This design was run with a modified .lib file in place of the original IHP SG13G2 PDK's. Gate delays, capacitances and power were changed (see the excerpt below), so these are not the results of the original IHP SG13G2. The PDK's .lef, .gds and wire RC files are unchanged.

<file path="src/rtl/mempipe_sched.sv">
// Memory-pipe issue scheduler: picks one of NREQ requesters per cycle with
// round-robin fairness and a starvation override, then stages the winner into mm1.
package mempipe_pkg;
  typedef struct packed {
    logic [3:0]  op;
    logic [5:0]  tag;
    logic [31:0] addr;
  } t_mempipe_arb;
endpackage

module mempipe_sched
  import mempipe_pkg::*;
#(
  parameter int NREQ          = 3,
  parameter int STARVE_THRESH = 8,
  localparam int SW           = (NREQ > 1) ? $clog2(NREQ) : 1
) (
  input  logic              clk,
  input  logic              reset,
  input  logic [NREQ-1:0]   req_valid_mm0,
  input  t_mempipe_arb      req_pkt_mm0 [NREQ],
  output logic [NREQ-1:0]   gnt_mm0,
  input  logic              pipe_stall_mm0,
  output logic              pipe_valid_mm0,
  output t_mempipe_arb      pipe_pkt_mm0,
  output logic              pipe_valid_mm1,
  output t_mempipe_arb      pipe_pkt_mm1,
  output logic [SW-1:0]     pipe_src_mm1,
  output logic              starve_any
);

  localparam int CW = $clog2(STARVE_THRESH + 1);
  localparam logic [CW-1:0] THRESH = CW'(STARVE_THRESH);

  logic [SW-1:0]   rr_ptr_r;
  logic [CW-1:0]   cnt_r [NREQ];
  logic [NREQ-1:0] starve_vec_s;
  logic [SW-1:0]   win_s;
  logic            found_s;

  // Per-requester starvation flags
  always_comb begin
    starve_vec_s = '0;
    for (int i = 0; i < NREQ; i++) begin
      starve_vec_s[i] = (cnt_r[i] == THRESH);
    end
    starve_any = |starve_vec_s;
  end

  // Winner selection; loops run high-to-low so the last hit is the preferred index
  always_comb begin : sel_p
    logic [SW:0] j;
    found_s = 1'b0;
    win_s   = '0;
    j       = '0;
    if (pipe_stall_mm0) begin
      found_s = 1'b0;
    end else if (|(req_valid_mm0 & starve_vec_s)) begin
      for (int i = NREQ - 1; i >= 0; i--) begin
        found_s = found_s | (req_valid_mm0[i] & starve_vec_s[i]);
        win_s   = (req_valid_mm0[i] && starve_vec_s[i]) ? SW'(i) : win_s;
      end
    end else begin
      for (int k = NREQ - 1; k >= 0; k--) begin
        j       = {1'b0, rr_ptr_r} + (SW+1)'(k);
        j       = (j >= (SW+1)'(NREQ)) ? (j - (SW+1)'(NREQ)) : j;
        found_s = found_s | req_valid_mm0[j];
        win_s   = req_valid_mm0[j] ? SW'(j) : win_s;
      end
    end
  end

  // mm0 outputs driven straight from the selection
  always_comb begin
    gnt_mm0        = found_s ? (NREQ'(1) << win_s) : '0;
    pipe_valid_mm0 = found_s;
    pipe_pkt_mm0   = found_s ? req_pkt_mm0[win_s] : '0;
  end

  // Arbitration state and mm1 staging; reset overrides every update
  always_ff @(posedge clk) begin
    if (reset) begin
      rr_ptr_r       <= '0;
      pipe_valid_mm1 <= 1'b0;
      pipe_pkt_mm1   <= '0;
      pipe_src_mm1   <= '0;
      for (int i = 0; i < NREQ; i++) begin
        cnt_r[i] <= '0;
      end
    end else begin
      if (found_s) begin
        rr_ptr_r <= (win_s == SW'(NREQ - 1)) ? '0 : (win_s + SW'(1));
      end else begin
        rr_ptr_r <= rr_ptr_r;
      end
      pipe_valid_mm1 <= pipe_valid_mm0;
      pipe_pkt_mm1   <= pipe_pkt_mm0;
      pipe_src_mm1   <= win_s;
      for (int i = 0; i < NREQ; i++) begin
        if (!req_valid_mm0[i] || gnt_mm0[i]) begin
          cnt_r[i] <= '0;
        end else if (cnt_r[i] != THRESH) begin
          cnt_r[i] <= cnt_r[i] + CW'(1);
        end else begin
          cnt_r[i] <= cnt_r[i];
        end
      end
    end
  end

`ifndef SYNTHESIS
  mempipe_sched_chk #(.NREQ(NREQ)) u_chk (
    .clk           (clk),
    .req_valid_mm0 (req_valid_mm0),
    .gnt_mm0       (gnt_mm0)
  );
`endif

endmodule

// Grant legality: at most one grant, and only to an active requester.
module mempipe_sched_chk #(
  parameter int NREQ = 3
) (
  input logic            clk,
  input logic [NREQ-1:0] req_valid_mm0,
  input logic [NREQ-1:0] gnt_mm0
);
  a_gnt_onehot0: assert property (@(posedge clk) $onehot0(gnt_mm0));
  a_gnt_has_req: assert property (@(posedge clk) (gnt_mm0 & ~req_valid_mm0) == '0);
endmodule

</file>
<file path="config.mk">
export PLATFORM = ihp-sg13g2
export DESIGN_NAME = mempipe_sched
export DESIGN_NICKNAME = d
export VERILOG_FILES = /design/src/rtl/mempipe_sched.sv
export SDC_FILE = /design/constraint.sdc
export NUM_CORES = 1
export LEC_CHECK = 0
export ABC_AREA = 1
export BUFFER_PORTS_ARGS = -buffer_cell sg13g2_buf_4
export CAP_MARGIN = 5
export CORE_MARGIN = 20
export CORE_UTILIZATION = 47
export DETAILED_ROUTE_END_ITERATION = 6
export LIB_FILES = /design/modified/sg13g2_stdcell_typ_1p20V_25C.lib
export PLACE_DENSITY = 0.8
export SYNTH_ARGS = -nofsm -noshare
export SYNTH_HDL_FRONTEND = slang
export SYNTH_SLANG_ARGS = --single-unit
</file>
<file path="constraint.sdc">
create_clock -name clk -period 2.4 [get_ports clk]
set_input_delay 0.24 -clock clk [delete_from_list [all_inputs] [get_ports clk]]
set_output_delay 0.24 -clock clk [all_outputs]
set_load 0.05 [all_outputs]
</file>
<file path="ihp-sg13g2_excerpts/config.mk">
# Some lines of ihp-sg13g2/config.mk
# A value set with ?= is a default, which the design's own settings replace.
export DONT_USE_CELLS += \
sg13g2_lgcp_1 \
sg13g2_sighold \
sg13g2_slgcp_1 \
sg13g2_dfrbp_2
export MIN_ROUTING_LAYER    ?= Metal2
export MAX_ROUTING_LAYER    ?= Metal5
</file>
<file path="ihp-sg13g2_excerpts/tech.lef">
# Some lines of ihp-sg13g2/lef/sg13g2_tech.lef
LAYER Metal1
  TYPE ROUTING ;
  DIRECTION HORIZONTAL ;
  PITCH 0.42 ;
  WIDTH 0.16 ;
END Metal1
LAYER Metal2
  TYPE ROUTING ;
  DIRECTION VERTICAL ;
  PITCH 0.48 ;
  WIDTH 0.20 ;
END Metal2
LAYER Metal3
  TYPE ROUTING ;
  DIRECTION HORIZONTAL ;
  PITCH 0.42 ;
  WIDTH 0.20 ;
END Metal3
LAYER Metal4
  TYPE ROUTING ;
  DIRECTION VERTICAL ;
  PITCH 0.48 ;
  WIDTH 0.20 ;
END Metal4
LAYER Metal5
  TYPE ROUTING ;
  DIRECTION HORIZONTAL ;
  PITCH 0.42 ;
  WIDTH 0.20 ;
END Metal5
# Some lines of ihp-sg13g2/lef/sg13g2_stdcell.lef
SITE CoreSite
  CLASS CORE ;
  SIZE 0.48 BY 3.78 ;
END CoreSite
</file>
<file path="ihp-sg13g2_excerpts/setRC.tcl">
# Some lines of ihp-sg13g2/setRC.tcl
# kohm/um and pF/um, for estimates until the routed wires are extracted.
set_layer_rc -layer Metal2 -resistance 2.53519E-03 -capacitance 1.69121E-04
set_layer_rc -layer Metal3 -resistance 1.54329E-03 -capacitance 1.82832E-04
set_layer_rc -layer Metal4 -resistance 6.31424E-04 -capacitance 1.66454E-04
set_layer_rc -layer Metal5 -resistance 6.84051E-04 -capacitance 8.57431E-05
set_wire_rc -signal -resistance 2.07259E-03 -capacitance 1.73072E-04
set_wire_rc -clock -resistance 2.48603E-03 -capacitance 1.44812E-04
</file>
<file path="ihp-sg13g2_excerpts/modified/cells.lib">
/* Modified .lib (not the original IHP SG13G2 values) */
/* An excerpt, not the whole library; the values are the modified ones that the flow read. It holds,
   for a selection of cell families, the type with the most instances after synthesis of run 1. It
   also covers part of the worst setup path after layout of run 1. Some of that path's arcs have
   their delay table, with only the index points near the path's slews and loads. Of an arc's
   conditions, only those that set its delay on the path are kept. The other tables are samples, cut
   to their first index points. Other cells, attributes and tables are omitted. */
/* /design/modified/sg13g2_stdcell_typ_1p20V_25C.lib (modified) */
library (sg13g2_stdcell_typ_1p20V_25C) {
  delay_model : table_lookup;
  capacitive_load_unit (1,pf);
  leakage_power_unit : "1pW";
  time_unit : "1ns";
  voltage_unit : "1V";
  nom_voltage : 1.2;
  power_lut_template (POWER_7x7ds1) {
    variable_1 : input_transition_time;
    variable_2 : total_output_net_capacitance;
  }
  lu_table_template (TIMING_DELAY_7x7ds1) {
    variable_1 : input_net_transition;
    variable_2 : total_output_net_capacitance;
  }
  power_lut_template (passive_POWER_7x1ds1) {
    variable_1 : input_transition_time;
  }
  cell (sg13g2_a21oi_1) {
    area : 9.072;
    pin (Y) {
      direction : "output";
      function : "!((A1*A2)+B1)";
      timing () {
        related_pin : "A1";
        timing_sense : negative_unate;
        timing_type : combinational;
        cell_fall (TIMING_DELAY_7x7ds1) {
          index_1 ("0.0186, 0.0966");
          index_2 ("0.001, 0.0234");
          values ( \
            "0.0434359, 0.147705", \
            "0.0754959, 0.193916" \
          );
        }
      }
    }
    pin (A1) {
      direction : "input";
      capacitance : 0.0029235;
    }
    pin (A2) {
      direction : "input";
      capacitance : 0.00295801;
    }
    pin (B1) {
      direction : "input";
      capacitance : 0.00279194;
    }
  }
  cell (sg13g2_a21oi_2) {
    area : 14.5152;
    cell_leakage_power : 89.2889;
    pin (Y) {
      direction : "output";
      function : "!((A1*A2)+B1)";
    }
    pin (A1) {
      direction : "input";
      capacitance : 0.00563865;
    }
    pin (A2) {
      direction : "input";
      capacitance : 0.00589787;
    }
    pin (B1) {
      direction : "input";
      capacitance : 0.00547091;
    }
  }
  cell (sg13g2_buf_1) {
    area : 7.2576;
    cell_leakage_power : 51.849;
    pin (X) {
      direction : "output";
      function : "A";
      timing () {
        related_pin : "A";
        timing_sense : positive_unate;
        timing_type : combinational;
        cell_fall (TIMING_DELAY_7x7ds1) {
          index_1 ("0.0186, 0.0966");
          index_2 ("0.001, 0.0234");
          values ( \
            "0.0695618, 0.142416", \
            "0.112835, 0.18762" \
          );
        }
      }
    }
    pin (A) {
      direction : "input";
      capacitance : 0.00237656;
    }
  }
  cell (sg13g2_dfrbpq_1) {
    area : 48.9888;
    cell_leakage_power : 377.782;
    pin (Q) {
      direction : "output";
      function : "IQ";
    }
    pin (CLK) {
      direction : "input";
      capacitance : 0.00238192;
      internal_power () {
        rise_power (passive_POWER_7x1ds1) {
          index_1 ("0.0186, 0.0966");
          values ( \
            "0.00607574, 0.00586328" \
          );
        }
      }
    }
    pin (D) {
      direction : "input";
      capacitance : 0.00122087;
    }
    pin (RESET_B) {
      direction : "input";
      capacitance : 0.00437453;
    }
    ff (IQ,IQN) {
      clear : "RESET_B'";
      clocked_on : "CLK";
      next_state : "D";
    }
  }
  cell (sg13g2_dfrbpq_2) {
    area : 50.8032;
    pin (Q) {
      direction : "output";
      function : "IQ";
      timing () {
        related_pin : "CLK";
        timing_sense : non_unate;
        timing_type : rising_edge;
        cell_fall (TIMING_DELAY_7x7ds1) {
          index_1 ("0.0186, 0.0966, 0.174");
          index_2 ("0.001, 0.0468");
          values ( \
            "0.251862, 0.346045", \
            "0.308603, 0.402678", \
            "0.346829, 0.440896" \
          );
        }
      }
    }
    pin (CLK) {
      direction : "input";
      capacitance : 0.00238999;
    }
    pin (D) {
      direction : "input";
      capacitance : 0.00122402;
    }
    pin (RESET_B) {
      direction : "input";
      capacitance : 0.00441242;
    }
    ff (IQ,IQN) {
      clear : "RESET_B'";
      clocked_on : "CLK";
      next_state : "D";
    }
  }
  cell (sg13g2_inv_1) {
    area : 5.4432;
    cell_leakage_power : 23.3112;
    pin (Y) {
      direction : "output";
      function : "!(A)";
      timing () {
        related_pin : "A";
        timing_sense : negative_unate;
        timing_type : combinational;
        cell_rise (TIMING_DELAY_7x7ds1) {
          index_1 ("0.0186, 0.0966, 0.174");
          index_2 ("0.001, 0.0234");
          values ( \
            "0.037839, 0.15621", \
            "0.0732935, 0.234377", \
            "0.0910051, 0.296295" \
          );
        }
      }
      internal_power () {
        related_pin : "A";
        rise_power (POWER_7x7ds1) {
          index_1 ("0.0186, 0.0966");
          index_2 ("0.001, 0.0234");
          values ( \
            "0.00124506, 0.00160107", \
            "0.00124469, 0.0014029" \
          );
        }
      }
    }
    pin (A) {
      direction : "input";
      capacitance : 0.00361299;
    }
  }
  cell (sg13g2_nand2_1) {
    area : 7.2576;
    cell_leakage_power : 30.8733;
    pin (Y) {
      direction : "output";
      function : "!(A*B)";
      internal_power () {
        related_pin : "B";
        rise_power (POWER_7x7ds1) {
          index_1 ("0.0186, 0.0966, 0.174");
          index_2 ("0.001, 0.0234");
          values ( \
            "0.00126598, 0.00136173", \
            "0.00116697, 0.00127338", \
            "0.00124248, 0.00123336" \
          );
        }
      }
    }
    pin (A) {
      direction : "input";
      capacitance : 0.00320338;
    }
    pin (B) {
      direction : "input";
      capacitance : 0.00330571;
    }
  }
  cell (sg13g2_nand2_2) {
    area : 10.8864;
    pin (Y) {
      direction : "output";
      function : "!(A*B)";
      timing () {
        related_pin : "B";
        timing_sense : negative_unate;
        timing_type : combinational;
        cell_rise (TIMING_DELAY_7x7ds1) {
          index_1 ("0.0186, 0.0966, 0.174");
          index_2 ("0.001, 0.0468");
          values ( \
            "0.0359345, 0.131874", \
            "0.0712081, 0.194916", \
            "0.0893511, 0.245347" \
          );
        }
      }
    }
    pin (A) {
      direction : "input";
      capacitance : 0.0062067;
    }
    pin (B) {
      direction : "input";
      capacitance : 0.00634157;
    }
  }
  cell (sg13g2_nor2_1) {
    area : 7.2576;
    cell_leakage_power : 30.6817;
    pin (Y) {
      direction : "output";
      function : "!(A+B)";
    }
    pin (A) {
      direction : "input";
      capacitance : 0.00301027;
    }
    pin (B) {
      direction : "input";
      capacitance : 0.00288987;
    }
  }
  cell (sg13g2_nor2b_1) {
    area : 9.072;
    pin (Y) {
      direction : "output";
      function : "!(A+!B_N)";
      timing () {
        related_pin : "A";
        timing_sense : negative_unate;
        timing_type : combinational;
        cell_rise (TIMING_DELAY_7x7ds1) {
          index_1 ("0.0186, 0.0966");
          index_2 ("0.001, 0.0234, 0.039");
          values ( \
            "0.0540427, 0.257175, 0.395132", \
            "0.0891288, 0.311141, 0.449274" \
          );
        }
      }
    }
    pin (A) {
      direction : "input";
      capacitance : 0.00289425;
    }
    pin (B_N) {
      direction : "input";
      capacitance : 0.00224327;
    }
  }
  cell (sg13g2_o21ai_1) {
    area : 9.072;
    cell_leakage_power : 92.4472;
    pin (Y) {
      direction : "output";
      function : "!((A1+A2)*B1)";
      timing () {
        related_pin : "A2";
        timing_sense : negative_unate;
        timing_type : combinational;
        cell_rise (TIMING_DELAY_7x7ds1) {
          index_1 ("0.0186, 0.0966");
          index_2 ("0.001, 0.0234, 0.039");
          values ( \
            "0.068426, 0.253146, 0.378771", \
            "0.10284, 0.294831, 0.420868" \
          );
        }
      }
    }
    pin (A1) {
      direction : "input";
      capacitance : 0.00411329;
    }
    pin (A2) {
      direction : "input";
      capacitance : 0.00407553;
    }
    pin (B1) {
      direction : "input";
      capacitance : 0.00391575;
    }
  }
  cell (sg13g2_or2_1) {
    area : 9.072;
    cell_leakage_power : 73.5328;
    pin (X) {
      direction : "output";
      function : "(A+B)";
      timing () {
        related_pin : "A";
        timing_sense : positive_unate;
        timing_type : combinational;
        cell_rise (TIMING_DELAY_7x7ds1) {
          index_1 ("0.0186, 0.0966, 0.174");
          index_2 ("0.001, 0.0234");
          values ( \
            "0.0665127, 0.144362", \
            "0.110366, 0.188833", \
            "0.138646, 0.21814" \
          );
        }
      }
    }
    pin (A) {
      direction : "input";
      capacitance : 0.00219719;
    }
    pin (B) {
      direction : "input";
      capacitance : 0.00204444;
    }
  }
  cell (sg13g2_tiehi) {
    area : 7.2576;
    cell_leakage_power : 29.6137;
    pin (L_HI) {
      direction : "output";
      function : "1";
    }
  }
  cell (sg13g2_xnor2_1) {
    area : 14.5152;
    cell_leakage_power : 134.389;
    pin (Y) {
      direction : "output";
      function : "!(A^B)";
      timing () {
        related_pin : "A";
        timing_sense : positive_unate;
        timing_type : combinational;
        when : "B";
        cell_fall (TIMING_DELAY_7x7ds1) {
          index_1 ("0.0186, 0.0966, 0.174");
          index_2 ("0.001, 0.0234");
          values ( \
            "0.0825839, 0.194822", \
            "0.123811, 0.236285", \
            "0.151002, 0.26403" \
          );
        }
      }
    }
    pin (A) {
      direction : "input";
      capacitance : 0.00601532;
    }
    pin (B) {
      direction : "input";
      capacitance : 0.00544449;
    }
  }
}
</file>
Results with the modified .lib:
The excerpt's cells in the synthesized netlist of run 1
{"cell_type": "inv_1", "count": 142, "total_area_um2": 772.9}
{"cell_type": "nand2_1", "count": 102, "total_area_um2": 740.3}
{"cell_type": "dfrbpq_1", "count": 59, "total_area_um2": 2890.3}
{"cell_type": "nor2_1", "count": 53, "total_area_um2": 384.7}
{"cell_type": "a21oi_2", "count": 41, "total_area_um2": 595.1}
{"cell_type": "buf_1", "count": 14, "total_area_um2": 101.6}
{"cell_type": "a21oi_1", "count": 8, "total_area_um2": 72.6}
{"cell_type": "xnor2_1", "count": 5, "total_area_um2": 72.6}
{"cell_type": "nand2_2", "count": 5, "total_area_um2": 54.4}
{"cell_type": "nor2b_1", "count": 3, "total_area_um2": 27.2}
{"cell_type": "o21ai_1", "count": 2, "total_area_um2": 18.1}
{"cell_type": "or2_1", "count": 1, "total_area_um2": 9.1}
{"cell_type": "tiehi", "count": 1, "total_area_um2": 7.3}
{"cell_type": "types not in the excerpt (15)", "count": 183, "total_area_um2": 2119.2}
{"cell_type": "all cells", "count": 619, "total_area_um2": 7865.4}

Worst setup path after layout of run 1, arc by arc
Loads are pin plus wire capacitance. Wire resistance can move a delay away from a plain table lookup.
{"block": "layout_path_start", "path_type": "reg-to-output", "launch_clk_at_ns": 0.4495}
{"cell_type": "dfrbpq_2", "pins": "CLK -> Q", "edges": "rise -> fall", "wire_delay_in_ns": 0.0000, "input_slew_ns": 0.0430, "load_pF": 0.0294, "arc_delay_ns": 0.3276, "t_out_ns": 0.7771}
{"cell_type": "xnor2_1", "pins": "A -> Y", "edges": "fall -> fall", "wire_delay_in_ns": 0.0006, "input_slew_ns": 0.0868, "load_pF": 0.0163, "arc_delay_ns": 0.1953, "t_out_ns": 0.9730}
{"cell_type": "nand2_2", "pins": "B -> Y", "edges": "fall -> rise", "wire_delay_in_ns": 0.0001, "input_slew_ns": 0.1345, "load_pF": 0.0082, "arc_delay_ns": 0.1019, "t_out_ns": 1.0750}
{"cell_type": "nand2_2", "pins": "A -> Y", "edges": "rise -> fall", "wire_delay_in_ns": 0.0001, "input_slew_ns": 0.0729, "load_pF": 0.0085, "arc_delay_ns": 0.0891, "t_out_ns": 1.1641}
{"cell_type": "nor2b_1", "pins": "A -> Y", "edges": "fall -> rise", "wire_delay_in_ns": 0.0001, "input_slew_ns": 0.0662, "load_pF": 0.0038, "arc_delay_ns": 0.1019, "t_out_ns": 1.2662}
{"cell_type": "a21oi_1", "pins": "A1 -> Y", "edges": "rise -> fall", "wire_delay_in_ns": 0.0000, "input_slew_ns": 0.0877, "load_pF": 0.0051, "arc_delay_ns": 0.0930, "t_out_ns": 1.3592}
{"cell_type": "o21ai_1", "pins": "A2 -> Y", "edges": "fall -> rise", "wire_delay_in_ns": 0.0000, "input_slew_ns": 0.0652, "load_pF": 0.0172, "arc_delay_ns": 0.2257, "t_out_ns": 1.5850}
{"cell_type": "buf_8", "pins": "A -> X", "edges": "rise -> rise", "wire_delay_in_ns": 0.0002, "input_slew_ns": 0.2333, "load_pF": 0.0185, "arc_delay_ns": 0.1837, "t_out_ns": 1.7688}
{"cell_type": "nand2_2", "pins": "A -> Y", "edges": "rise -> fall", "wire_delay_in_ns": 0.0002, "input_slew_ns": 0.0433, "load_pF": 0.0205, "arc_delay_ns": 0.1166, "t_out_ns": 1.8856}
{"cell_type": "buf_8", "pins": "A -> X", "edges": "fall -> fall", "wire_delay_in_ns": 0.0002, "input_slew_ns": 0.1203, "load_pF": 0.0683, "arc_delay_ns": 0.1738, "t_out_ns": 2.0596}
{"cell_type": "buf_1", "pins": "A -> X", "edges": "fall -> fall", "wire_delay_in_ns": 0.0010, "input_slew_ns": 0.0562, "load_pF": 0.0163, "arc_delay_ns": 0.1408, "t_out_ns": 2.2014}
{"cell_type": "nand2_1", "pins": "A -> Y", "edges": "fall -> rise", "wire_delay_in_ns": 0.0002, "input_slew_ns": 0.0783, "load_pF": 0.0105, "arc_delay_ns": 0.1064, "t_out_ns": 2.3080}
{"cell_type": "a21oi_2", "pins": "A2 -> Y", "edges": "rise -> fall", "wire_delay_in_ns": 0.0002, "input_slew_ns": 0.0903, "load_pF": 0.0154, "arc_delay_ns": 0.1096, "t_out_ns": 2.4177}
{"cell_type": "nor2_2", "pins": "B -> Y", "edges": "fall -> rise", "wire_delay_in_ns": 0.0003, "input_slew_ns": 0.0804, "load_pF": 0.0122, "arc_delay_ns": 0.1328, "t_out_ns": 2.5508}
{"cell_type": "buf_8", "pins": "A -> X", "edges": "rise -> rise", "wire_delay_in_ns": 0.0002, "input_slew_ns": 0.1167, "load_pF": 0.0572, "arc_delay_ns": 0.1612, "t_out_ns": 2.7123}
{"block": "layout_path_end", "arrival_time_ns": 2.7135, "required_ns": 2.1600, "setup_slack_ns": -0.5535}

Results with the modified .lib:
==> run_results.csv, run 1 <==
group,metric,value,unit
timing,worst_pin_slew,325,ps
timing,fin_worst_skew,6.10,ps
yosys,synth_largest_area_cell,"dfrbpq_1",
yosys,synth.ff_latch_count,59,
power,power.static_leakage,147,nW
timing,report.final.slew_viol_count,0,
route,drc_violations_left,0,
clocking,clkTransAtPathRegs,50,ps
critical_path,worstPathMaxFanout,5,
power,internal_power,1.67,mW
timing,finalCriticalPeriod,2950,ps
timing,relSlewSlack,87.0,%
yosys,synth.avg_cell_area,12.7,sq um
floorplan,initial_core_util,48.8,%
job,cap_violations,0,
final_layout,final_nets,1188,
critical_path,crit_arrival,2710,ps
global_route,grt_use_total,12.7,%
status,outcome,"complete, but fails checks",
floorplan,core_area,16100,sq um
timing,pins_over_their_fanout_limit,1,
critical_path,crit_path_start_kind,"flop",
final_layout,drive_gt1_share,46.6,%
floorplan,top_level_i_o_count,224,
critical_path,crit_family,"simple AND/OR/NAND/NOR gates",
critical_path,critPathBufInv,4,
yosys,sequential_element_share_of_the_synthesized_area,36.7,%
critical_path,ff2ff_path_depth,20,
clocking,cts_made_buffers,17,
final_layout,count_of_antenna_diodes_in_the_layout,0,
floorplan,die_w,169,um
yosys,ys.warnings.count,1,
status,violations,"max-fanout violations, negative setup slack",
yosys,synthCells,619,
global_route,grt_pass1_wl,40100,um
floorplan,placementRows,33,
power,power.combinational.fraction,44.9,%
clocking,cts_htree_levels,4,
clocking,cts_tree,"built",
critical_path,worst_path_largest_cell_delay,330,ps
power,p_clk_share,26.0,%
route,num_vias,5652,
route,post_drt_wl_per_cell,26.9,um
yosys,netlist.area_leader.share,36.7,%
floorplan,tap_cells,0,
final_layout,layoutNonFillerInstCount,1059,
route,detailedRoute.firstPassIterationCount,4,
global_route,global_route.overflow_total,0,
power,switching_power,1.04,mW
clocking,cell_at_the_root_of_the_clock_tree,"buf_4",
floorplan,fp.dieArea,28700,sq um
min_path,min_path_cells,2,
route,drt_iter0_markers,428,
final_layout,synthToLayoutAreaGrowth,80.8,%
power,p_seq_share,29.0,%
route,route.detailed.vias_per_inst,5.34,
yosys,synthTopCellsByArea,"dfrbpq_1 37%, nand3_1 11%, inv_1 9.8%",
placement,dp_slack,-179,ps
placement,cell_total_after_placement,990,
route,total_length_of_routed_wires,28500,um
power,power.density_cell_area,190,nW/um^2
power,vdd.ir_drop.worst,9.77,mV
placement,gp_congestion,0.622,
final_layout,layout.cells.most_common,"buf_4",
route,ant_nets,0,
power,swShare,38.4,%
yosys,synth.lib_cells_used.distinct,28,
critical_path,timing_worst_setup_path_type,"flop to primary output",
global_route,vias_in_the_first_global_route,5404,
critical_path,endpoint_required_time_on_the_critical_path,2160,ps
critical_path,critical_path.cell_chain,"xnor2_1 > nand2_2 > nand2_2 > nor2b_1 > a21oi_1 > o21ai_1 > buf_8 > nand2_2 > buf_8 > buf_1 > nand2_1 > a21oi_2 > nor2_2 > buf_8",
clocking,cts-root-to-sink-buffers,2,
min_path,holdCritPathClass,"input port to flop",
placement,port_buffers,223,
critical_path,critical-path-slowest-cell,"dfrbpq_2",
timing,timing.final.hold_violations,0,
clocking,clk_latency,450,ps
timing,share_of_the_clock_period_used_by_the_worst_path,123,%
global_route,grt_start_max_net_pins,17,
yosys,synth_area,7870,sq um
timing,final.setup.tns,-22490,ps
final_layout,layout.filler_cells,456,
final_layout,final_cell_mix,"185 x buf_4, 140 x inv_1, 121 x buf_1, 94 x nand3_1, 76 x buf_8",
timing,final-setup-viol-count,57,
timing,rsz0062_at_grt,"true",
floorplan,die_height,169,um
timing,highest_attainable_clock_frequency,339,MHz
placement,place.detailed.hpwl,20700,um
global_route,antenna_found_initial,0,
clocking,cts_num_sinks,59,
clocking,cts_hold_buffers,0,
critical_path,timing.critical_path.to_type,"primary output",
timing,timing.final.ws_setup,-554,ps
critical_path,worstSetupPathDepth,14,
state kept, by name, indices dropped and copies added (netlist names):
name / count
pipe_src_mm1: 2
pipe_valid_mm1: 1
cnt_r: 12
pipe_pkt_mm1: 42
rr_ptr_r: 2
cell usage after synthesis:
| cell | number |
|---|---|
| nand4_1 | 2 |
| nor2_2 | 3 |
| nor3_2 | 40 |
| nand2_1 | 102 |
| tiehi | 1 |
| inv_2 | 3 |
| o21ai_1 | 2 |
| nand2_2 | 5 |
| nor3_1 | 7 |
| a21oi_1 | 8 |
| buf_8 | 7 |
| xnor2_1 | 5 |
| buf_4 | 6 |
| nor2_1 | 53 |
| a221oi_1 | 1 |
| xor2_1 | 1 |
| nand3_1 | 94 |
| inv_4 | 2 |
| nand2b_1 | 1 |
| dfrbpq_1 | 59 |
| inv_8 | 1 |
| inv_1 | 142 |
| nor2b_1 | 3 |
| a21oi_2 | 41 |
| buf_2 | 13 |
| nor2b_2 | 2 |
| or2_1 | 1 |
| buf_1 | 14 |
power groups by stage:
stage               clock (mW)  combinational [mW]  sequential [mW]
detailed placement           0               0.946            0.795
CTS                      0.716                1.10            0.786
global placement             0               0.925            0.793
floorplan                    0               0.464            0.872
global route             0.766                1.28            0.788
finish                   0.704                1.22            0.786
final cells by class:
cell class,count,area [sq um],area share [%]
Inverter,148,842,5.92
Timing Repair Buffer,400,5620,39.5
Tie cell,59,428,3.01
Clock buffer,22,428,3.01
Sequential cell,59,2900,20.4
Multi-Input combinational cell,371,4010,28.2
path summary, 6_finish.rpt:
kind / from / endpoint / slack [ps]
min reg2reg: cnt_r[1][0]$_SDFFCE_PN0P_ / cnt_r[1][0]$_SDFFCE_PN0P_ / 450
max reg2reg: rr_ptr_r[0]$_SDFFE_PP0P_ / pipe_pkt_mm1[6]$_SDFF_PP0_ / -530
max: rr_ptr_r[0]$_SDFFE_PP0P_ / pipe_pkt_mm0[26] / -550
min: reset / rr_ptr_r[1]$_SDFFE_PP0P_ / 40
kinds of logic after synthesis:
kind of cell,share of synthesized area (%)
flops,36.7
simple gates,36.5
buf+inv,16.6
xor+xnor,1.11
compound gates,8.90
other cells,0.0923
per-stage QoR:
step	utilization [%]	power, mW	hold slack [ps]	area (sq um)
after global placement	76.2	1.72	435	12300
after global routing	88.3	2.84	-0.0629	14200
after floorplan	-	1.34	412	8320
final	88.3	2.71	36.5	14200
after CTS	85.0	2.60	22.9	13700
after detailed placement	76.3	1.74	439	12300
timing repair:
item,in CTS,in global routing
setup buffers,28,31
endpoints found under the setup margin,55,86
gates cloned,0,0
gates resized for setup,124,63
pin swaps,24,58
worst register-to-register path: cells and delay by family, from the launching register on:
family / cells / stage delay [ps]
AO/OA/AOI/OAI: 3 / 420
AND/OR/NAND/NOR: 6 / 580
flip-flops: 1 / 330
XOR/XNOR: 1 / 200
buffers and inverters: 10 / 1200
layer usage:
metal	vias up	GRT usage, %	wire length (um)
Metal1	2755	-	-
Metal2	2574	32.2	14300
Metal3	320	19.3	12000
Metal4	3	1.03	2110
Metal5	-	0	32
(Power assumes the default switching activity.)
==> run 2: changes to the inputs <==
HOLD_SLACK_MARGIN = 0.12   (was not set)
Results with the modified .lib:
==> run 2 against run 1 <==
Clock skew shrank 0.55 ps. Via count fell by 1.5%. Worst hold slack improved by 120 ps. Non-clock buffer count decreased by 6. Sequential share of layout area about the same. Global-route usage grew 0.16 points. Count of clock-buffer cells in the layout did not move. Combinational power about the same. Critical path type unchanged. The flow still finishes with violations (max-fanout violations, negative setup slack). Clock power up 0.6%. Total power about the same. Fmax increased by 0.82%. Routed wire length fell by 1.6%.
==> run_results.csv, run 2 (synthesized netlist as in run 1, its figures left out) <==
group,metric,value,unit
floorplan,placementRows,33,
critical_path,crit_arrival,2690,ps
global_route,vias_in_the_first_global_route,5431,
timing,report.final.slew_viol_count,0,
route,route.detailed.vias_per_inst,5.29,
timing,final-setup-viol-count,52,
placement,place.detailed.hpwl,20700,um
final_layout,largest_register_ff_count,42,
timing,pins_over_their_fanout_limit,1,
job,cap_violations,0,
timing,share_of_the_clock_period_used_by_the_worst_path,122,%
power,fin_total_pwr,2.70,mW
power,vdd.ir_drop.worst,7.76,mV
floorplan,die_w,169,um
critical_path,crit-reg2reg-capture,"pipe_pkt_mm1[6]$_SDFF_PP0_",
critical_path,timing.critical_path.to_type,"primary output",
critical_path,r2r-start,"rr_ptr_r[0]$_SDFFE_PP0P_",
min_path,holdCritPathClass,"input port to flop",
critical_path,worstSetupPathDepth,14,
route,total_length_of_routed_wires,28000,um
clocking,cts_num_sinks,59,
route,post_drt_wl_per_cell,26.6,um
final_layout,largest_registers,"pipe_pkt_mm1 (42), cnt_r (12)",
timing,smallest_hold_slack,161,ps
placement,cell_total_after_placement,990,
critical_path,worst_setup_path_endpoint,"pipe_pkt_mm0[27]",
placement,placedInstanceArea,12300,sq um
timing,relSlewSlack,87.7,%
timing,final.setup.tns,-21290,ps
global_route,grt_start_max_net_pins,17,
route,drt_iter0_markers,367,
timing,worst_pin_slew,308,ps
status,outcome,"complete, but fails checks",
final_layout,drive_gt1_share,46.4,%
final_layout,final_cell_mix,"186 x buf_4, 140 x inv_1, 118 x buf_1, 94 x nand3_1, 79 x buf_8",
global_route,grt_pass1_wl,40600,um
clocking,cts_tree,"built",
placement,port_buffers,223,
critical_path,critical_path.cell_chain,"xnor2_1 > nand2_2 > nand2_2 > nor2b_1 > a21oi_1 > o21ai_1 > buf_8 > nand2_2 > buf_8 > buf_8 > nand2_2 > a21oi_2 > nor2_2 > buf_8",
critical_path,critical-path-slowest-cell,"dfrbpq_2",
final_layout,final_nets,1182,
final_layout,layout.filler_cells,472,
clocking,clkTransAtPathRegs,40,ps
route,detailedRoute.firstPassIterationCount,5,
floorplan,top_level_i_o_count,224,
critical_path,reg2reg_slack,-450,ps
critical_path,worstPathMaxFanout,6,
clocking,cts-root-to-sink-buffers,2,
critical_path,critPathBufInv,4,
route,ant_nets,0,
floorplan,initial_core_util,48.8,%
critical_path,worst_path_largest_cell_delay,330,ps
clocking,cts_htree_levels,4,
final_layout,layoutNonFillerInstCount,1053,
clocking,cell_at_the_root_of_the_clock_tree,"buf_4",
critical_path,endpoint_required_time_on_the_critical_path,2160,ps
clocking,clk_latency,450,ps
global_route,antenna_found_initial,0,
floorplan,tap_cells,0,
power,power.static_leakage,147,nW
power,power.density_cell_area,190,nW/um^2
final_layout,regMostFlops,"pipe_pkt_mm1",
floorplan,core_area,16100,sq um
timing,finalCriticalPeriod,2930,ps
route,num_vias,5570,
critical_path,crit_start,"rr_ptr_r[0]$_SDFFE_PP0P_",
global_route,global_route.overflow_total,0,
final_layout,finish.instance_area,14200,sq um
final_layout,layout.cells.most_common,"buf_4",
timing,rsz0062_at_grt,"true",
floorplan,fp.dieArea,28700,sq um
critical_path,crit_family,"buffers and inverters",
route,drc_violations_left,0,
critical_path,timing_worst_setup_path_type,"flop to primary output",
timing,timing.final.hold_violations,0,
final_layout,synthToLayoutAreaGrowth,80.4,%
timing,highest_attainable_clock_frequency,341,MHz
global_route,grt_use_total,12.9,%
final_layout,count_of_antenna_diodes_in_the_layout,0,
critical_path,ff2ff_path_depth,20,
critical_path,crit_path_start_kind,"flop",
timing,fin_worst_skew,5.55,ps
status,violations,"max-fanout violations, negative setup slack",
placement,gp_congestion,0.622,
clocking,cts_made_buffers,17,
timing,timing.final.ws_setup,-529,ps
floorplan,die_height,169,um
==> run 2: metrics by stage <==
stage	util (%)	worst slack [ps]
detailed placement	76.3	-179
global placement	76.2	-23.4
global route	88.1	-730
finish	88.1	-529
floorplan	-	6.13
CTS	85.2	-463
==> run 2: power by group <==
part	switching, mW	internal [mW]
sequential	0.0161	0.770
combinational	0.724	0.486
clock	0.293	0.415
total	1.03	1.67
==> run 2: what timing repair did <==
action | in CTS | in global routing
setup buffers | 28 | 27
pin swaps | 24 | 48
gates resized for setup | 124 | 65
endpoints found under the hold margin | 6 | 0
setup endpoints to repair | 55 | 95
hold buffers | 2 | 0
==> run 2: final cells by class <==
class                   count  area (sq um)  area share, %
tie cells                  59           428           3.02
multi-input cells         371          4000           28.2
clock buffers              22           428           3.02
flip-flops and latches     59          2900           20.4
inverters                 148           842           5.93
repair buffers            394          5600           39.4
==> run 2: worst register-to-register path, stage delays in order (launching register included) <==
cell      delay, ps
dfrbpq_2        330
xnor2_1         200
nand2_2         100
nand2_2          90
nor2b_1         100
a21oi_1         100
o21ai_1         220
buf_8           180
nand2_2         120
buf_8           170
buf_8           130
nand2_2          50
a21oi_2          80
buf_1           110
buf_1            90
buf_2           100
buf_1            90
buf_1           100
buf_1           100
buf_1           100
nor3_2          100
==> run 2: worst min-delay path by stage <==
stage | cells past startpoint | startpoint | end | slack (ps)
2_1_floorplan | 1 | cnt_r[1][0]$_SDFFCE_PN0P_ | cnt_r[1][0]$_SDFFCE_PN0P_ | 410
3_3_place_gp | 1 | cnt_r[1][0]$_SDFFCE_PN0P_ | cnt_r[1][0]$_SDFFCE_PN0P_ | 440
3_5_place_dp | 1 | cnt_r[1][0]$_SDFFCE_PN0P_ | cnt_r[1][0]$_SDFFCE_PN0P_ | 440
4_1_cts | 3 | req_valid_mm0[2] | cnt_r[2][3]$_SDFFCE_PN0P_ | 130
5_1_grt | 3 | req_valid_mm0[0] | cnt_r[0][3]$_SDFFCE_PN0P_ | 130
6_report | 3 | req_valid_mm0[0] | cnt_r[0][3]$_SDFFCE_PN0P_ | 160
==> run 2: routing by layer <==
metal	vias to the layer above	track usage, %	wire [um]
Metal5	-	0	0
Metal3	277	19.3	12000
Metal2	2543	33.3	14400
Metal1	2750	-	-
Metal4	0	0.626	1660
==> run 3: changes to the inputs <==
GPL_TIMING_DRIVEN = 0   (was not set)
Results with the modified .lib:
==> run 3 against run 2 <==
The run still ends with max-fanout violations, negative setup slack unresolved. Final cell count fell by 3.7%. First-iteration DRC count fell by 1.6%. Fmax fell by 6.4%. Cell area fell by 0.38%. Die area did not move. Utilization fell by 0.34 points. Highest routed layer is now Metal5.
==> run_results.csv, run 3 (synthesized netlist as in run 1, its figures left out) <==
group,metric,value,unit
timing,finalCriticalPeriod,3130,ps
final_layout,final_cell_mix,"186 x buf_4, 141 x inv_1, 94 x nand3_1, 82 x nand2_1, 80 x buf_8",
global_route,grt_start_max_net_pins,17,
floorplan,tap_cells,0,
floorplan,fp.dieArea,28700,sq um
clocking,cts_htree_levels,4,
timing,timing.final.hold_violations,0,
min_path,holdCritPathClass,"input port to flop",
route,ant_nets,0,
clocking,cts_made_buffers,17,
final_layout,count_of_antenna_diodes_in_the_layout,0,
timing,relSlewSlack,82.8,%
critical_path,endpoint_required_time_on_the_critical_path,2160,ps
critical_path,r2r-start,"rr_ptr_r[0]$_SDFFE_PP0P_",
timing,final-setup-viol-count,92,
final_layout,finalCoreUtilization,87.8,%
timing,worst_pin_slew,432,ps
global_route,grt_pass1_wl,41500,um
critical_path,crit-reg2reg-capture,"pipe_pkt_mm1[26]$_SDFF_PP0_",
critical_path,reg2reg_slack,-190,ps
timing,rsz0062_at_grt,"true",
clocking,cts_num_sinks,59,
placement,gp_congestion,0.615,
timing,timing.final.ws_setup,-729,ps
route,total_length_of_routed_wires,29000,um
floorplan,core_area,16100,sq um
min_path,min_from,"reset",
critical_path,worstPathMaxFanout,8,
floorplan,initial_core_util,48.8,%
final_layout,layout.filler_cells,517,
final_layout,regMostFlops,"pipe_pkt_mm1",
final_layout,drive_gt1_share,47.0,%
global_route,vias_in_the_first_global_route,5419,
critical_path,worst_path_largest_cell_delay,330,ps
placement,place.detailed.hpwl,20500,um
route,detailedRoute.firstPassIterationCount,5,
critical_path,critical-path-slowest-cell,"dfrbpq_2",
placement,dp_slack,-893,ps
timing,fin_worst_skew,9.42,ps
global_route,global_route.overflow_total,0,
timing,smallest_hold_slack,179,ps
route,num_vias,5477,
critical_path,critical_path.cell_chain,"xnor2_1 > buf_2 > nand2_2 > nand3_1 > o21ai_1 > nand2_2 > nand2_2 > buf_8 > nand2_2 > inv_8 > buf_16 > buf_16 > a21oi_2 > nor2_2 > buf_8",
power,power.static_leakage,147,nW
route,drc_violations_left,0,
final_layout,final_nets,1143,
timing,report.final.slew_viol_count,0,
route,route.detailed.vias_per_inst,5.40,
critical_path,crit_top_cell,"nand2_2",
critical_path,ff2ff_path_depth,15,
critical_path,crit_arrival,2890,ps
final_layout,finish.instance_area,14100,sq um
critical_path,timing.critical_path.to_type,"primary output",
timing,share_of_the_clock_period_used_by_the_worst_path,130,%
placement,port_buffers,222,
critical_path,timing_worst_setup_path_type,"flop to primary output",
timing,pins_over_their_fanout_limit,1,
route,post_drt_wl_per_cell,28.6,um
critical_path,crit_start,"rr_ptr_r[0]$_SDFFE_PP0P_",
clocking,clkTransAtPathRegs,50,ps
critical_path,worst_setup_path_endpoint,"pipe_pkt_mm0[41]",
final_layout,largest_registers,"pipe_pkt_mm1 (42), cnt_r (12)",
floorplan,die_w,169,um
power,power.density_cell_area,193,nW/um^2
clocking,cts_tree,"built",
power,vdd.ir_drop.worst,5.32,mV
status,outcome,"complete, but fails checks",
floorplan,placementRows,33,
clocking,cts-root-to-sink-buffers,2,
clocking,cell_at_the_root_of_the_clock_tree,"buf_4",
global_route,grt_use_total,13.3,%
timing,highest_attainable_clock_frequency,320,MHz
global_route,antenna_found_initial,0,
route,drt_iter0_markers,361,
floorplan,top_level_i_o_count,224,
clocking,clk_latency,470,ps
critical_path,crit_path_start_kind,"flop",
floorplan,die_height,169,um
status,violations,"max-fanout violations, negative setup slack",
final_layout,layout.cells.most_common,"buf_4",
job,cap_violations,0,
final_layout,largest_register_ff_count,42,
final_layout,synthToLayoutAreaGrowth,79.7,%
power,fin_total_pwr,2.73,mW
placement,placedInstanceArea,11800,sq um
## run 3: worst min path at each step
stage	slack (ps)	end	depth (start not counted)
finish	180	pipe_pkt_mm1[16]$_SDFF_PP0_	3
global route	130	cnt_r[0][3]$_SDFFCE_PN0P_	3
CTS	130	pipe_pkt_mm1[17]$_SDFF_PP0_	3
detailed placement	440	cnt_r[1][0]$_SDFFCE_PN0P_	1
global placement	440	cnt_r[1][0]$_SDFFCE_PN0P_	1
floorplan	410	cnt_r[1][0]$_SDFFCE_PN0P_	1
## run 3: area by class of cell
cell class	count	area, sq um	area share (%)
Inverter	148	851	6.02
Buffer	39	597	4.22
Multi-Input combinational cell	371	3940	27.8
Sequential cell	59	2900	20.5
Clock buffer	22	428	3.03
Tie cell	59	428	3.03
Timing Repair Buffer	316	5000	35.4
## run 3: what timing repair did
item                                    CTS  global route
hold buffers                              2             0
pin swaps                                40            22
resized for setup                       177            36
endpoints found under the setup margin   96            99
endpoints found under the hold margin     2             0
setup buffers                            54            22
## run 3: critical path: cells and delay by family, from the launching register on
kind | cells | cell delay (ps)
buf+inv | 6 | 870
simple gates | 6 | 770
compound gates | 2 | 290
xor+xnor | 1 | 160
flops | 1 | 330
## run 3: layer usage
layer	GRT usage, %	up-vias	share of wire [%]	routed length, um
Metal5	0	-	0.22	63
Metal4	0.883	9	7.2	2090
Metal3	19.3	286	41	11900
Metal2	35.1	2508	52	14900
Metal1	-	2674	-	-
## run 3: report_power, final
group          switching (mW)  total [mW]  internal (mW)
Clock                   0.309       0.725          0.416
Combinational           0.719        1.22          0.497
Sequential             0.0173       0.787          0.769
Total                    1.05        2.73           1.68
## run 3: per-stage QoR
step,TNS [ps],std cells
2_1_floorplan,0,677
3_3_place_gp,-2040,899
3_5_place_dp,-55670,934
4_1_cts,-24330,1010
5_1_grt,-50470,1014
6_report,-33770,1014
